===== config.mk =====
export PLATFORM = asap7
export DESIGN_NAME = imem_loader
export DESIGN_NICKNAME = d
export VERILOG_FILES = /design/src/rtl/imem_loader.sv
export SDC_FILE = /design/constraint.sdc
export NUM_CORES = 1
export LEC_CHECK = 0
export BUFFER_PORTS_ARGS = -buffer_cell BUFx2_ASAP7_75t_R
export CAP_MARGIN = 20
export CORE_MARGIN = 3
export CORE_UTILIZATION = 40
export CORNER = TC
export CTS_BUF_LIST = BUFx4_ASAP7_75t_R BUFx8_ASAP7_75t_R
export DETAILED_ROUTE_END_ITERATION = 7
export PLACE_DENSITY = 0.68
export SKIP_LAST_GASP = 1
export SYNTH_ARGS = -nofsm -noshare
export SYNTH_HDL_FRONTEND = slang
export SYNTH_SLANG_ARGS = --single-unit

===== constraint.sdc =====
# times in ps, capacitances in fF
create_clock -name clk -period 290 [get_ports clk]
set_input_delay 43.5 -clock clk [delete_from_list [all_inputs] [get_ports clk]]
set_output_delay 43.5 -clock clk [all_outputs]
set_load 10 [all_outputs]

===== src/rtl/imem_loader.sv =====
// imem_loader: loads a length-prefixed, XOR-checksummed byte frame into instruction memory
// and holds the CPU until a load completes with a good checksum.
module imem_loader #(
    parameter int unsigned TIMEOUT = 1023
) (
    input  logic        clk,
    input  logic        rst,
    input  logic        start_i,
    input  logic        in_valid_i,
    input  logic [7:0]  in_data_i,
    output logic        in_ready_o,
    output logic        mem_we_o,
    output logic [15:0] mem_addr_o,
    output logic [15:0] mem_wdata_o,
    output logic        cpu_hold_o,
    output logic        busy_o,
    output logic        done_o,
    output logic        err_o,
    output logic [8:0]  words_loaded_o
);
    localparam int IW = (TIMEOUT > 0) ? $clog2(TIMEOUT + 1) : 1;

    typedef enum logic [2:0] {IDLE, COUNT, HI, LO, WR, CHK, DONE, ERR} state_t;

    state_t        state_q, state_d;
    logic [7:0]    n_q, n_d, hi_q, hi_d, lo_q, lo_d, addr_q, addr_d, csum_q, csum_d;
    logic [8:0]    cnt_q, cnt_d;
    logic [IW-1:0] idle_q, idle_d;
    logic          wait_st, accept;
    logic [8:0]    n_words;

    assign wait_st = state_q inside {COUNT, HI, LO, CHK};
    assign accept  = wait_st && in_valid_i;
    // A count byte of zero encodes a full 256-word image
    assign n_words = (n_q == 8'd0) ? 9'd256 : {1'b0, n_q};

    always_comb begin
        state_d = state_q;
        n_d     = n_q;
        hi_d    = hi_q;
        lo_d    = lo_q;
        addr_d  = addr_q;
        csum_d  = csum_q;
        cnt_d   = cnt_q;
        idle_d  = (wait_st && !accept) ? idle_q + 1'b1 : '0;
        case (state_q)
            IDLE, DONE, ERR: if (start_i) begin
                state_d = COUNT;
                cnt_d   = '0;
                addr_d  = '0;
                csum_d  = '0;
            end
            COUNT: if (accept) begin
                n_d     = in_data_i;
                state_d = HI;
            end
            HI: if (accept) begin
                hi_d    = in_data_i;
                csum_d  = csum_q ^ in_data_i;
                state_d = LO;
            end
            LO: if (accept) begin
                lo_d    = in_data_i;
                csum_d  = csum_q ^ in_data_i;
                state_d = WR;
            end
            WR: begin
                addr_d  = addr_q + 8'd1;
                cnt_d   = cnt_q + 9'd1;
                state_d = (cnt_q + 9'd1 == n_words) ? CHK : HI;
            end
            CHK: if (accept) state_d = (in_data_i == csum_q) ? DONE : ERR;
        endcase
        // A stalled source aborts the load; an accept on the same cycle still wins
        if (wait_st && !accept && idle_q == IW'(TIMEOUT)) state_d = ERR;
    end

    always_ff @(posedge clk or posedge rst) begin
        if (rst) begin
            state_q <= IDLE;
            n_q     <= '0;
            hi_q    <= '0;
            lo_q    <= '0;
            addr_q  <= '0;
            csum_q  <= '0;
            cnt_q   <= '0;
            idle_q  <= '0;
        end else begin
            state_q <= state_d;
            n_q     <= n_d;
            hi_q    <= hi_d;
            lo_q    <= lo_d;
            addr_q  <= addr_d;
            csum_q  <= csum_d;
            cnt_q   <= cnt_d;
            idle_q  <= idle_d;
        end
    end

    assign in_ready_o     = wait_st;
    assign mem_we_o       = state_q == WR;
    assign mem_addr_o     = {8'h00, addr_q};
    assign mem_wdata_o    = {hi_q, lo_q};
    assign cpu_hold_o     = state_q != DONE;
    assign busy_o         = state_q inside {COUNT, HI, LO, WR, CHK};
    assign done_o         = state_q == DONE;
    assign err_o          = state_q == ERR;
    assign words_loaded_o = cnt_q;
endmodule


==> run summary <==
outcome: finished, violations left
failing checks: setup timing
VDD IR max: 5.48 mV
final setup fails: 4
Slew Limit Headroom: 64.1%
ys flop type: DFFASRHQNx1
port bufs: 50
Post-route DRC: 0
share of cells above drive strength 1: 42.4%
clk sink count: 62
placed cell area: 62.3 um2
Crit Reg-Reg Startpoint: words_loaded_o[4]$_DFFE_PP0P_
CP startpoint kind: flip-flop
total CTS buffers: 9
final worst slack: -10.3 ps
Synth Area per Inst: 0.140 um2
vias: 3832
Post-Synthesis Cells: 369
drt initial violations: 112
min-delay worst type: in2async
maxcap violations: 0
post-synthesis register bit count: 62
most frequent cells in the layout: DFFASRHQNx1 (62), TIEHIx1 (62), BUFx3 (48), BUFx2 (45), INVx1 (43)
Hold Vio Cnt, Final: 0
Slew Limit Fails: 0
unrepaired setup endpoints after global routing: yes
r2r setup slk: -10 ps
Ant. Diodes: 0
sequential fraction of the synthesis area: 45.3%
area leader, netlist: DFFASRHQNx1
Row Count: 41
HPWL after DPL: 888 um
vias in the first global route: 3487
CP cell instances: OR5x2 > OR3x1 > XNOR2x2 > AND4x2 > AND3x1 > OA21x2
worst stage delay on the critical path: 67 ps
first-pass GRT wire length: 1.78 mm
Synth area leaders: DFFASRHQNx1 (45%), OA21x2 (8.3%), NAND2x1 (7.4%), AO21x1 (4.7%), XNOR2x2 (4.3%)
DP Cell Count: 582
Leak Pwr: 52.3 nW
fin cells: 618
worst reg2reg path endpoint: state_q[0]$_DFFE_PP0P_
final core occ: 53.3%
FFs w/ async S/R, synth: 100%
Worst Tran Pin Value: 115 ps
Layout fillers: 656
H-tree lvl count: 3
Clock Latency Late Sink: 62 ps
Worst Path Arrival: 344 ps
Global Route Usage Sum: 4.59%
largest net degree at the start of global routing: 63
clock period minus worst slack: 300 ps
setup TNS: -31.6 ps
Yosys top cell area share: 45.3%
post-placement setup slack: -5.71 ps
TritonRoute pass-1 iters: 4
WP buf/inv: 0
design area: 67.0 um2
register area: 23.5 um2
effective utilization at floorplan: 41.3%
placer congestion estimate: 0.523
Period Utilization, post-route: 104%
Data required, critical path: 334 ps
crit end category: flip-flop
CP top delay family: simple AND/OR/NAND/NOR gates
core region area: 126 um2
# IOs: 59
Post-Syn Area: 51.8 um2
PwrDens: 22600 nW/um2
gr ovfl total: 0
Fmax: 3330 MHz
DRT antenna net count: 0
Via-to-Cell Ratio: 6.20
area occupied by multi-input gates: 24.5 um2
Hold Buf Count CTS: 0
DR WL/cell: 1.88 um
Synth cell types: 34
clock skew: 3.65 ps
synth warn: 1
maximum clock path buffer count: 2
TritonCTS clock tree: built
nets@finish: 543
slowest CP cell: OR5x2
worst-path fanout max: 5
area growth from synthesis to layout: 29.2%
die area: 302 um2
R2R cell count: 6
Total Wirelength: 1.16 mm
type of the worst setup path: reg2reg
Die Y: 17.4 um
CTS clock-pin slew for the worst setup and hold paths: 20 ps
die width: 17.4 um
root buf cell: BUFx4
-- how the worst max path moves through the flow --
stage	from	end	slack, ps	depth (start not counted)
2_1_floorplan	words_loaded_o[0]$_DFFE_PP0P_	state_q[2]$_DFFE_PP0P_	-27	7
3_3_place_gp	words_loaded_o[4]$_DFFE_PP0P_	state_q[2]$_DFFE_PP0P_	-1	6
3_5_place_dp	words_loaded_o[4]$_DFFE_PP0P_	state_q[0]$_DFFE_PP0P_	-6	6
4_1_cts	words_loaded_o[3]$_DFFE_PP0P_	state_q[0]$_DFFE_PP0P_	-9	6
5_1_grt	words_loaded_o[4]$_DFFE_PP0P_	state_q[0]$_DFFE_PP0P_	-16	6
6_report	words_loaded_o[4]$_DFFE_PP0P_	state_q[0]$_DFFE_PP0P_	-10	6
-- cells in the mapped netlist, types with 2 or more instances --
master        n
OR3x1        12
OAI21x1       5
AOI21x1       2
AND3x1       18
AND4x1        2
OA21x2       42
XOR2x2        9
OA211x2       3
BUFx6f        3
OAI22x1       9
AND2x2       11
OR4x1         3
AO32x1        3
NAND2x1      44
XNOR2x2      14
AND5x1        2
NOR2x1        5
BUFx2        20
OR5x1         2
OR2x2        12
INVx1        47
AO21x1       28
DFFASRHQNx1  62
-- report_power, final --
group | leakage (nW) | switching, mW | total [mW] | internal [mW]
Sequential | 10.3 | 0.0686 | 0.395 | 0.327
Combinational | 40.0 | 0.510 | 0.936 | 0.426
Clock | 2.02 | 0.0913 | 0.186 | 0.0943
-- cell type report --
class | instances | area share [%]
repair buffers | 107 | 14.4
tie cells | 70 | 4.57
clock buffers | 13 | 2.20
flip-flops and latches | 62 | 35.1
multi-input cells | 233 | 36.6
well taps | 82 | 3.57
clock inverters | 3 | 0.327
inverters | 48 | 3.27
-- sequential cells by signal (all words and copies together) (netlist names) --
| name | cells |
|---|---|
| state_q | 3 |
| n_q | 8 |
| idle_q | 10 |
| hi_q | 8 |
| words_loaded_o | 9 |
| csum_q | 8 |
| addr_q | 8 |
| lo_q | 8 |
-- routing by layer --
metal	vias up	global-route usage, %	routed length, um
M1	1465	-	-
M2	2120	9.22	410
M7	-	0	0
M3	205	8.82	551
M6	0	0	0
M4	42	2.91	156
M5	0	1.57	44
-- through the flow --
step	power (mW)	hold WS [ps]
3_3_place_gp	1.23	62.1
3_5_place_dp	1.24	64.2
6_report	1.52	7.66
5_1_grt	1.58	5.82
2_1_floorplan	1.09	51.4
4_1_cts	1.46	10.8
-- kinds of logic (layout without fill, tap and decap cells) --
| logic type | Yosys count | count (layout) | synth area share [%] |
|---|---|---|---|
| buffers and inverters | 72 | 171 | 7.96 |
| AND/OR/NAND/NOR | 116 | 116 | 20.4 |
| XOR/XNOR | 23 | 23 | 7.12 |
| other | 2 | 70 | 0.169 |
| flip-flops | 62 | 62 | 45.3 |
| AO/OA/AOI/OAI | 94 | 94 | 19.0 |
-- tightest hold or removal path: cells and delay by family --
kind,cells,cell delay (ps)
buf+inv,3,59
-- what timing repair did --
item,in CTS,in global routing
pin swaps,4,16
setup endpoints to repair,9,14
hold endpoints to repair,0,0
setup buffers,6,14
gates cloned,0,1
resized for setup,20,18
Note: power is estimated with default switching activity, not from simulation.
